<file path="src/rtl/nibble_serial_add_ctrl_pkg.sv">
// rtl/nibble_serial_add_ctrl_pkg.sv - shared FSM encodings and nibble constants
package nibble_serial_add_ctrl_pkg;

  localparam int NIB_BITS = 4;

  localparam logic [1:0] S_IDLE = 2'd0;
  localparam logic [1:0] S_RUN  = 2'd1;
  localparam logic [1:0] S_DONE = 2'd2;

  typedef logic [NIB_BITS-1:0] nibble_t;

endpackage

</file>
<file path="src/rtl/nibble_serial_add_ctrl_add4_slice.sv">
// rtl/nibble_serial_add_ctrl_add4_slice.sv - combinational 4-bit ripple-carry adder slice
module add4_slice
  import nibble_serial_add_ctrl_pkg::*;
(
  input  nibble_t a,
  input  nibble_t b,
  input  logic    ci,
  output nibble_t s,
  output logic    co
);

  logic c;

  always_comb begin
    c = ci;
    s = '0;
    for (int i = 0; i < NIB_BITS; i++) begin
      s[i] = a[i] ^ b[i] ^ c;
      c    = (a[i] & b[i]) | (c & (a[i] ^ b[i]));
    end
    co = c;
  end

endmodule

</file>
<file path="src/rtl/nibble_serial_add_ctrl.sv">
// rtl/nibble_serial_add_ctrl.sv - nibble-serial WIDTH-bit adder sequencer with valid/ready handshakes
// Optional SUBTRACT_EN adds a `sub` input selecting a - b.
module nibble_serial_add_ctrl
  import nibble_serial_add_ctrl_pkg::*;
#(
  parameter int WIDTH = 16
) (
  input  logic             clk,
  input  logic             rst_n,
  input  logic             in_valid,
  output logic             in_ready,
  input  logic [WIDTH-1:0] a,
  input  logic [WIDTH-1:0] b,
  input  logic             cin,
`ifdef SUBTRACT_EN
  input  logic             sub,
`endif
  output logic             out_valid,
  input  logic             out_ready,
  output logic [WIDTH-1:0] sum,
  output logic             cout
);

  localparam int NIB = WIDTH / NIB_BITS;
  localparam int CW  = $clog2(NIB);

  if ((WIDTH % NIB_BITS) != 0 || WIDTH < 8) begin : g_bad_width
    $error("nibble_serial_add_ctrl: WIDTH must be a multiple of 4 and >= 8");
  end

  logic [1:0]       state;
  logic [WIDTH-1:0] a_sr;
  logic [WIDTH-1:0] b_sr;
  logic             carry;
  logic [CW-1:0]    cnt;
  nibble_t          slice_s;
  logic             slice_co;
  logic [WIDTH-1:0] b_load;
  logic             carry_load;

`ifdef SUBTRACT_EN
  // Two's-complement subtract: a + ~b + 1, so cout=1 means no borrow.
  assign b_load     = sub ? ~b : b;
  assign carry_load = sub ? 1'b1 : cin;
`else
  assign b_load     = b;
  assign carry_load = cin;
`endif

  add4_slice u_slice (
    .a  (a_sr[NIB_BITS-1:0]),
    .b  (b_sr[NIB_BITS-1:0]),
    .ci (carry),
    .s  (slice_s),
    .co (slice_co)
  );

  assign in_ready  = (state == S_IDLE);
  assign out_valid = (state == S_DONE);

  always_ff @(posedge clk or negedge rst_n) begin
    if (!rst_n) begin
      state <= S_IDLE;
      a_sr  <= '0;
      b_sr  <= '0;
      carry <= 1'b0;
      cnt   <= '0;
      sum   <= '0;
      cout  <= 1'b0;
    end else begin
      case (state)
        S_IDLE: begin
          if (in_valid) begin
            a_sr  <= a;
            b_sr  <= b_load;
            carry <= carry_load;
            cnt   <= '0;
            state <= S_RUN;
          end
        end
        S_RUN: begin
          // Result nibbles enter at the top so the LSB nibble lands at bit 0 after NIB steps.
          sum   <= {slice_s, sum[WIDTH-1:NIB_BITS]};
          a_sr  <= a_sr >> NIB_BITS;
          b_sr  <= b_sr >> NIB_BITS;
          carry <= slice_co;
          cnt   <= cnt + 1'b1;
          if (cnt == CW'(NIB - 1)) begin
            cout  <= slice_co;
            state <= S_DONE;
          end
        end
        S_DONE: begin
          if (out_ready) state <= S_IDLE;
        end
        default: state <= S_IDLE;
      endcase
    end
  end

endmodule

</file>
<file path="config.mk">
export PLATFORM = ihp-sg13g2
export DESIGN_NAME = nibble_serial_add_ctrl
export DESIGN_NICKNAME = d
export VERILOG_FILES = /design/src/rtl/nibble_serial_add_ctrl_pkg.sv /design/src/rtl/nibble_serial_add_ctrl_add4_slice.sv /design/src/rtl/nibble_serial_add_ctrl.sv
export SDC_FILE = /design/constraint.sdc
export NUM_CORES = 1
export LEC_CHECK = 0
export BUFFER_PORTS_ARGS = -buffer_cell sg13g2_buf_2
export CAP_MARGIN = 20
export CORE_MARGIN = 20
export CORE_UTILIZATION = 55
export CTS_BUF_LIST = sg13g2_buf_4 sg13g2_buf_8
export DETAILED_ROUTE_END_ITERATION = 10
export GPL_TIMING_DRIVEN = 1
export PLACE_DENSITY = 0.82
export RECOVER_POWER = 100
export SETUP_SLACK_MARGIN = 0.4
export SYNTH_ARGS = -nofsm -noshare
export SYNTH_HDL_FRONTEND = slang
export SYNTH_SLANG_ARGS = --single-unit
export TNS_END_PERCENT = 1
</file>
<file path="constraint.sdc">
create_clock -name clk -period 1.7 [get_ports clk]
set_input_delay 0 -clock clk [delete_from_list [all_inputs] [get_ports clk]]
set_output_delay 0 -clock clk [all_outputs]
set_load 0.005 [all_outputs]
</file>
==> flow_summary.yaml, run 1 <==
route:
  drt-initial-drc-count: 119
  detailedRoute.firstPassIterationCount: 4
  route.detailed.drc: 0
  wl_per_cell_um: 23.0
  antenna_violating_nets_post_route: 0
  num_vias: 2157
  postRouteWirelength_um: 8690
  detail_route.vias_per_cell: 5.72
global_route:
  maximum_number_of_pins_on_one_net_before_global_route_repair: 9
  grtUsageTotal: 0.0704
  antenna_found_initial: 0
  gr-total-overflow: 0
  first_global_vias: 2174
  grt_pass1_wl_um: 13800
clock_network:
  cts_buffers: 9
  cts_root_buf: "sg13g2_buf_4"
  tritoncts_num_sinks: 54
  clk-insertion-delay-late_ns: 0.23
  cts_tree: "done"
  largest_buffer_count_on_any_clock_path: 2
  htree_levels: 3
  path_clk_slew_ns: 0.05
logic_synthesis:
  synthXorXnorAreaFrac: 0.0253
  netlist-cell-type-count: 19
  largest_family_of_logic_cells_by_synthesized_area: "compound AO/OA/AOI/OAI gates"
  syn_area_mm2: 0.00459
  synth-seq-cells: 54
  synthFlopType: "sg13g2_dfrbpq_1"
  synthSimpleGateAreaFrac: 0.141
  syn_nets: 301
  syn_inst: 264
  seq_area_frac_synth: 0.576
  muxShareOfSynthArea: 0.0474
  synth_warnings: 1
  syn_avg_cell_area_um2: 17.4
  complex_gate_fraction_of_the_synthesized_area: 0.174
cells_and_area:
  final_cell_mix: "54 x sg13g2_dfrbpq_1, 52 x sg13g2_buf_1, 43 x sg13g2_nand2_1"
  flow.area_growth_from_synthesis_pct: 26.3
  layout.cells.non_filler: 377
  leading_cell_type_in_the_layout_fill_and_taps_excluded: "sg13g2_dfrbpq_1"
  insertedDiodeCount: 0
  final_net_count: 414
  drive_above_1_share: 0.119
  finish.instance_area_mm2: 0.00580
sta:
  fin_hold_ws_ns: 0.00439
  timing_worst_slew_pin_value_ns: 0.311
  finClkSkew_ns: 0.00533
  fin_crit_ns: 1.31
  max_slew_margin: 0.876
  finalSetupViolCount: 0
  finalHoldViolCount: 0
  drv_fanout: 0
  rsz0062_at_grt: "yes"
  slew_viol_final: 0
  timing.final.ws_setup_ns: 0.387
  fmax_ghz: 0.761
  post-route-period-util: 0.773
  setup-tns-final_ns: 0
status:
  outcome: "finished clean"
pwr:
  peakVddDrop_uv: 8480
  p_leak_nw: 174
  clkPwrFrac: 0.096
  power.sequential.fraction: 0.576
  power_density_over_the_cells_mw_per_mm2: 820
  intPower_mw: 3.44
  swShare: 0.278
  p_comb_frac: 0.328
  p_sw_mw: 1.32
setup_path:
  worstPathArrival_ns: 1.41
  crit_path_end_kind: "flip-flop"
  critical_path.startpoint_type: "flip-flop"
  critical_path.cell_chain: "nor2b_1 -> buf_1 -> buf_1 -> and2_1 -> a21oi_1 -> o21ai_1"
  timing.critical_path.slowest_cell_delay_ns: 0.26
  crit_path_max_fanout: 7
  worstPathBufferInverterCount: 2
  worst-r2r-setup-slack_ns: 0.39
  critPathRequiredTime_ns: 1.80
  crit_path_top_delay_cell: "sg13g2_nor2b_1"
  cell_repeated_most_along_the_worst_path: "sg13g2_buf_1"
  timing.setup.critical_path_class: "reg2reg"
  critical_path.top_delay_family: "buffers and inverters"
worst_hold_path:
  hold_class: "in2reg"
floorplan:
  die-area_mm2: 0.0173
  chipHeight_um: 131
  placement_rows: 23
  initial_utilization: 0.579
  io_pins: 56
  nWellTaps: 0
  die-width_um: 131
  core_mm2: 0.00793
placement:
  dpl_cell_area_mm2: 0.00521
  buffer_ports.inserted: 55
  dp_slack_ns: 0.456
  place_congestion: 0.502
  placed_cells: 336
  dpl.hpwl_um: 6460
run:
  maxCapViolCount: 0
-- state kept, by name (all words and copies together), names as in the netlist --
register  count
cnt           2
carry         1
state         2
b_sr         16
sum          16
cout          1
a_sr         16
-- layer usage --
| metal | global-route usage | up-vias | wire, um |
|---|---|---|---|
| Metal5 | 0 | - | 0 |
| Metal4 | 0 | 0 | 228 |
| Metal3 | 0.102 | 42 | 3630 |
| Metal1 | - | 1163 | - |
| Metal2 | 0.191 | 952 | 4830 |
-- path summary, 6_finish.rpt --
check / cells past startpoint / end / startpoint
hold / removal: 3 / a_sr[6] / a[6]
max in group asynchronous: 4 / carry / rst_n
setup / recovery: 6 / a_sr[2] / state[1]
hold reg to reg: 2 / b_sr[9] / b_sr[9]
setup reg to reg: 6 / a_sr[2] / state[1]
min in group asynchronous: 2 / b_sr[12] / rst_n
-- what timing repair did --
action                                 4_1_cts  5_1_grt
setup endpoints to repair                    0       21
endpoints found under the hold margin       31        0
gates resized for setup                      0        1
setup buffers                                0        0
hold buffers                                30        0
-- final cells by class --
type	count	area, um^2
Sequential cell	54	2650
Fill cell	356	2120
Multi-Input combinational cell	186	1780
Timing Repair Buffer	118	1190
Clock buffer	9	131
Inverter	8	43.5
Clock inverter	2	10.9
-- cells by family after synthesis --
group,Yosys count
compound gates,85
xor+xnor,8
flops,54
simple gates,81
buf+inv,24
mux,12
-- power by group through the flow --
stage / clock network, mW / registers (mW) / logic (mW)
5_1_grt: 0.508 / 2.79 / 1.75
6_report: 0.455 / 2.74 / 1.56
3_5_place_dp: 0 / 2.77 / 1.56
3_3_place_gp: 0 / 2.75 / 1.51
2_1_floorplan: 0 / 2.70 / 1.08
4_1_cts: 0.469 / 2.74 / 1.60
-- worst reg2reg max path, stage by stage (launching register included) --
cell,delay (ns)
sg13g2_dfrbpq_1,0.22
sg13g2_nor2b_1,0.26
sg13g2_buf_1,0.24
sg13g2_buf_1,0.19
sg13g2_and2_1,0.12
sg13g2_a21oi_1,0.05
sg13g2_o21ai_1,0.10
-- through the flow --
| step | util | total power, mW |
|---|---|---|
| after CTS | 0.737 | 4.81 |
| after global routing | 0.732 | 5.04 |
| after detailed placement | 0.658 | 4.32 |
| final | 0.732 | 4.76 |
| after floorplan | - | 3.79 |
| after global placement | 0.658 | 4.26 |
-- Yosys cell counts, drive strengths merged, types with 3 or more instances --
| master | count | area, um^2 |
|---|---|---|
| dfrbpq | 54 | 2650 |
| nor2 | 6 | 43.5 |
| xor2 | 3 | 43.5 |
| o21ai | 42 | 381 |
| nand2 | 43 | 312 |
| xnor2 | 5 | 72.6 |
| inv | 8 | 43.5 |
| a21oi | 30 | 272 |
| buf | 16 | 125 |
| nor2b | 3 | 27.2 |
| a22oi | 11 | 119 |
| mux2 | 12 | 218 |
| and2 | 26 | 236 |
Note: power is estimated with default switching activity, not from simulation.
==> run 2: changes to the inputs <==
==> constraint.sdc (replaced) <==
create_clock -name clk -period 1.25 [get_ports clk]
set_input_delay 0 -clock clk [delete_from_list [all_inputs] [get_ports clk]]
set_output_delay 0 -clock clk [all_outputs]
set_load 0.005 [all_outputs]
==> run 2 against run 1 <==
  * Power grew 42%
  * Die area is the same
  * Non-clock buffer count up 15
  * First-iteration DRC count increased by 3.4%
  * Critical path type unchanged
  * Largest cell class unchanged
==> flow_summary.yaml, run 2 (synthesized netlist as in run 1, its figures left out) <==
placement:
  dpl.hpwl_um: 6760
  place_congestion: 0.498
  buffer_ports.inserted: 55
floorplan:
  chipHeight_um: 131
  io_pins: 56
  die-width_um: 131
  initial_utilization: 0.579
  die-area_mm2: 0.0173
  core_mm2: 0.00793
  nWellTaps: 0
  placement_rows: 23
cells_and_area:
  layout.core_utilization: 0.759
  layout.area.seq_mm2: 0.00265
  final_cell_mix: "56 x sg13g2_buf_1, 50 x sg13g2_dfrbpq_1, 43 x sg13g2_nand2_1"
  drive_above_1_share: 0.149
  flow.area_growth_from_synthesis_pct: 31.1
  combined_area_of_the_multi_input_logic_cells_mm2: 0.00179
  final_net_count: 429
  leading_cell_type_in_the_layout_fill_and_taps_excluded: "sg13g2_buf_1"
  fillerInstances: 338
  reg_top3: "a_sr x16, b_sr x16, sum x16"
  insertedDiodeCount: 0
clock_network:
  cts_tree: "done"
  htree_levels: 3
  tritoncts_num_sinks: 54
  path_clk_slew_ns: 0.06
  cts_root_buf: "sg13g2_buf_4"
  cts_buffers: 9
  clk-insertion-delay-late_ns: 0.24
  largest_buffer_count_on_any_clock_path: 2
route:
  drt-initial-drc-count: 123
  antenna_violating_nets_post_route: 0
  detailedRoute.firstPassIterationCount: 4
  wl_metal4_um: 427
  wl_metal3_um: 3730
  detail_route.vias_per_cell: 5.77
  postRouteWirelength_um: 9340
  wl_metal2_um: 5180
  num_vias: 2285
  wl_per_cell_um: 23.6
  route.detailed.drc: 0
  top_layer: "Metal4"
global_route:
  first_global_vias: 2249
  maximum_number_of_pins_on_one_net_before_global_route_repair: 9
  grt_pass1_wl_um: 14500
  antenna_found_initial: 0
  grtUsageTotal: 0.0749
  gr-total-overflow: 0
run:
  maxCapViolCount: 0
setup_path:
  crit_path_end_kind: "flip-flop"
  critical_path.cell_chain: "buf_1 -> o21ai_1 -> buf_1 -> buf_2 -> nand2_1 -> o21ai_1"
  timing.critical_path.slowest_cell_delay_ns: 0.20
  critical_path.startpoint_type: "flip-flop"
  timing.setup.critical_path_class: "reg2reg"
  crit_path_top_delay_cell: "sg13g2_dfrbpq_1"
  crit_path_max_fanout: 8
  worstPathArrival_ns: 1.19
  critPathRequiredTime_ns: 1.36
status:
  outcome: "finished clean"
sta:
  fin_crit_ns: 1.08
  fmax_ghz: 0.926
  setup-tns-final_ns: 0
  post-route-period-util: 0.864
  max_slew_margin: 0.909
  fin_hold_ws_ns: 0.00157
  slew_viol_final: 0
  drv_fanout: 0
  finalHoldViolCount: 0
  finalSetupViolCount: 0
  finClkSkew_ns: 0.00913
  rsz0062_at_grt: "yes"
  timing_worst_slew_pin_value_ns: 0.229
worst_hold_path:
  hold_class: "in2reg"
pwr:
  peakVddDrop_uv: 8140
  power_density_over_the_cells_mw_per_mm2: 1120
  tot_pwr_mw: 6.76
  p_leak_nw: 163
## run 2: changes by cell type in the layout (fill, tap and decap cells not counted)
| cell | previous run | this run |
|---|---|---|
| sg13g2_buf_1 | 52 | 56 |
| sg13g2_a21oi_1 | 30 | 29 |
| sg13g2_buf_8 | 0 | 2 |
| sg13g2_dlygate4sd3_1 | 30 | 32 |
| sg13g2_dfrbpq_2 | 0 | 4 |
| sg13g2_inv_1 | 10 | 14 |
| sg13g2_buf_4 | 9 | 11 |
| sg13g2_dfrbpq_1 | 54 | 50 |
| sg13g2_a21oi_2 | 0 | 1 |
| sg13g2_buf_2 | 36 | 41 |
## run 2: stage by stage
step	area, um^2	instances	setup slack, ns
2_1_floorplan	4600	264	0.294
3_3_place_gp	5310	341	0.210
4_1_cts	6110	396	0.272
3_5_place_dp	5310	341	0.169
5_1_grt	6020	396	0.0847
6_report	6020	396	0.170
## run 2: worst paths after layout
| kind | from | endpoint | slack, ns | cells after the start |
|---|---|---|---|---|
| setup reg to reg | state[0] | b_sr[5] | 0.17 | 6 |
| hold reg to reg | b_sr[4] | b_sr[4] | 0.29 | 2 |
| min in group asynchronous | rst_n | a_sr[12] | 0.44 | 2 |
| setup / recovery | state[0] | b_sr[5] | 0.17 | 6 |
| hold / removal | b[3] | b_sr[3] | 0.002 | 3 |
| max in group asynchronous | rst_n | sum[9] | 0.32 | 4 |
## run 2: timing repair
action                                 in CTS  in global routing
gates resized for setup                    15                  0
setup endpoints to repair                  55                 50
endpoints found under the hold margin      34                  0
setup buffers                               8                  0
hold buffers                               32                  0
pin swaps                                   5                  0
## run 2: area by class of cell
type                       count  area share
sequential                    54       0.440
timing repair buffer         133       0.229
multi-input combinational    186       0.296
clock buffer                   9      0.0217
clock inverter                 6     0.00542
inverter                       8     0.00723
## run 2: power by group
part,internal (mW),switching [mW],total [mW]
Sequential,3.41,0.343,3.75
Combinational,1.17,1.18,2.35
Clock,0.280,0.372,0.652
Total,4.86,1.89,6.76
## run 2: worst max-delay path: cells and delay by family, from the launching register on
kind            cells  cell delay (ns)
buf+inv             3             0.48
flops               1             0.20
compound gates      2             0.19
simple gates        1             0.09
## run 2: layer usage
metal / GRT usage / up-vias
Metal4: 0.00108 / 0
Metal2: 0.210 / 1021
Metal5: 0 / -
Metal3: 0.103 / 63
Metal1: - / 1201
==> run 3: changes to the inputs <==
--- a/config.mk
+++ b/config.mk
@@ -7,7 +7,7 @@
 export LEC_CHECK = 0
 export BUFFER_PORTS_ARGS = -buffer_cell sg13g2_buf_2
 export CAP_MARGIN = 20
-export CORE_MARGIN = 20
+export CORE_MARGIN = 30
 export CORE_UTILIZATION = 55
 export CTS_BUF_LIST = sg13g2_buf_4 sg13g2_buf_8
 export DETAILED_ROUTE_END_ITERATION = 10
==> constraint.sdc (replaced) <==
create_clock -name clk -period 1 [get_ports clk]
set_input_delay 0 -clock clk [delete_from_list [all_inputs] [get_ports clk]]
set_output_delay 0 -clock clk [all_outputs]
set_load 0.005 [all_outputs]
==> run 3 against run 2 <==
  * Wire length is 16% higher
  * Non-clock buffer count increased by 4
  * Clock power increased by 26%
  * Utilization increased by 1.6 points
  * Global-route usage is 1.5 points lower
==> flow_summary.yaml, run 3 (synthesized netlist as in run 1, its figures left out) <==
floorplan:
  io_pins: 56
  core_mm2: 0.00823
  chipHeight_um: 151
  initial_utilization: 0.558
  nWellTaps: 0
  die-area_mm2: 0.0229
  die-width_um: 151
  placement_rows: 24
pwr:
  intPower_mw: 6.70
  peakVddDrop_uv: 13900
  swShare: 0.277
  p_leak_nw: 173
  tot_pwr_mw: 9.26
  power.sequential.fraction: 0.506
  p_sw_mw: 2.56
  power_density_over_the_cells_mw_per_mm2: 1450
  clkPwrFrac: 0.088
  p_comb_frac: 0.406
placement:
  dpl.hpwl_um: 7350
  dp_slack_ns: -0.0531
  placed_cells: 342
  buffer_ports.inserted: 55
  place_congestion: 0.524
setup_path:
  timing.critical_path.from: "carry"
  worstReg2RegStart: "carry"
  critical_path.startpoint_type: "flip-flop"
  crit_path_end_kind: "flip-flop"
  timing.setup.critical_path_class: "reg2reg"
  crit_path_max_fanout: 4
  worst-r2r-setup-slack_ns: 0.008
  worstPathArrival_ns: 1.11
  worstReg2RegEnd: "cout"
  r2r_cells: 6
  critPathRequiredTime_ns: 1.11
  setup.worst_path.end: "cout"
clock_network:
  cts_buffers: 9
  clk-insertion-delay-late_ns: 0.24
  cts_tree: "done"
  tritoncts_num_sinks: 54
  cts_root_buf: "sg13g2_buf_4"
  path_clk_slew_ns: 0.05
  largest_buffer_count_on_any_clock_path: 2
  htree_levels: 3
sta:
  finalSetupViolCount: 0
  finalHoldViolCount: 0
  post-route-period-util: 0.992
  timing.final.ws_setup_ns: 0.00814
  fin_crit_ns: 0.992
  max_slew_margin: 0.902
  drv_fanout: 0
  finClkSkew_ns: 0.00953
  fmax_ghz: 1.01
  slew_viol_final: 0
  timing_worst_slew_pin_value_ns: 0.247
  rsz0062_at_grt: "yes"
  setup-tns-final_ns: 0
global_route:
  grtUsageTotal: 0.0601
  grt_pass1_wl_um: 15700
  first_global_vias: 2323
  maximum_number_of_pins_on_one_net_before_global_route_repair: 9
  antenna_found_initial: 0
  gr-total-overflow: 0
cells_and_area:
  drive_above_1_share: 0.214
  layout.cells.non_filler: 401
  final_cell_mix: "49 x sg13g2_dfrbpq_1, 44 x sg13g2_buf_1, 43 x sg13g2_buf_2"
  final_net_count: 433
  flow.area_growth_from_synthesis_pct: 38.9
  leading_cell_type_in_the_layout_fill_and_taps_excluded: "sg13g2_dfrbpq_1"
  fillerInstances: 333
  insertedDiodeCount: 0
  reg_top3: "a_sr x16, b_sr x16, sum x16"
run:
  maxCapViolCount: 0
route:
  wl_per_cell_um: 27.0
  antenna_violating_nets_post_route: 0
  detailedRoute.firstPassIterationCount: 4
  detail_route.vias_per_cell: 5.97
  route.detailed.drc: 0
  drt-initial-drc-count: 139
  postRouteWirelength_um: 10800
  num_vias: 2393
worst_hold_path:
  holdPathStages: 4
  hold_class: "in2reg"
status:
  outcome: "finished clean"
[run 3: area by class of cell]
cell class,instances,area [um^2],share of cell area
timing repair buffer,137,1690,0.264
inverter,8,45.4,0.00711
multi-input combinational,186,1830,0.286
clock inverter,7,38.1,0.00597
clock buffer,9,131,0.0205
sequential,54,2650,0.416
[run 3: metal layers]
layer / track usage / share of wire / wire length, um
Metal5: 0 / 0 / 0
Metal4: 0.000581 / 0.050 / 542
Metal3: 0.0923 / 0.41 / 4480
Metal2: 0.155 / 0.54 / 5820
[run 3: what timing repair did]
item                                    in CTS  in global routing
pin swaps                                    4                 25
endpoints found under the setup margin      56                 56
gates resized for setup                      4                 37
hold buffers                                33                  0
setup buffers                               10                  0
gates cloned                                 0                  0
endpoints found under the hold margin       35                  0
[run 3: worst max-delay path: stages, from the launching register on]
cell             delay [ns]
sg13g2_dfrbpq_2        0.20
sg13g2_o21ai_1         0.08
sg13g2_a21o_1          0.13
sg13g2_a221oi_1        0.17
sg13g2_buf_2           0.14
sg13g2_a21oi_1         0.07
sg13g2_o21ai_1         0.09
[run 3: worst min path at each step]
stage | startpoint | to | slack [ns]
final | b[14] | b_sr[14] | 0.02
after global routing | b[14] | b_sr[14] | 0.02
after CTS | b[14] | b_sr[14] | 0.007
after detailed placement | out_ready | state[1] | 0.20
after global placement | out_ready | state[1] | 0.20
after floorplan | rst_n | a_sr[0] | 0.1
[run 3: power by group through the flow]
stage / clock (mW) / combinational [mW] / sequential [mW]
global route: 0.902 / 4.08 / 4.75
floorplan: 0 / 1.85 / 4.61
CTS: 0.832 / 3.34 / 4.68
detailed placement: 0 / 3.12 / 4.73
finish: 0.819 / 3.76 / 4.69
global placement: 0 / 3.02 / 4.68
[run 3: through the flow]
stage	hold slack, ns	util	instance area (um^2)
after floorplan	0.0970	-	4600
after global placement	0.203	0.659	5420
after detailed placement	0.204	0.659	5420
after CTS	0.00667	0.756	6220
after global routing	0.0239	0.776	6380
final	0.0157	0.776	6380
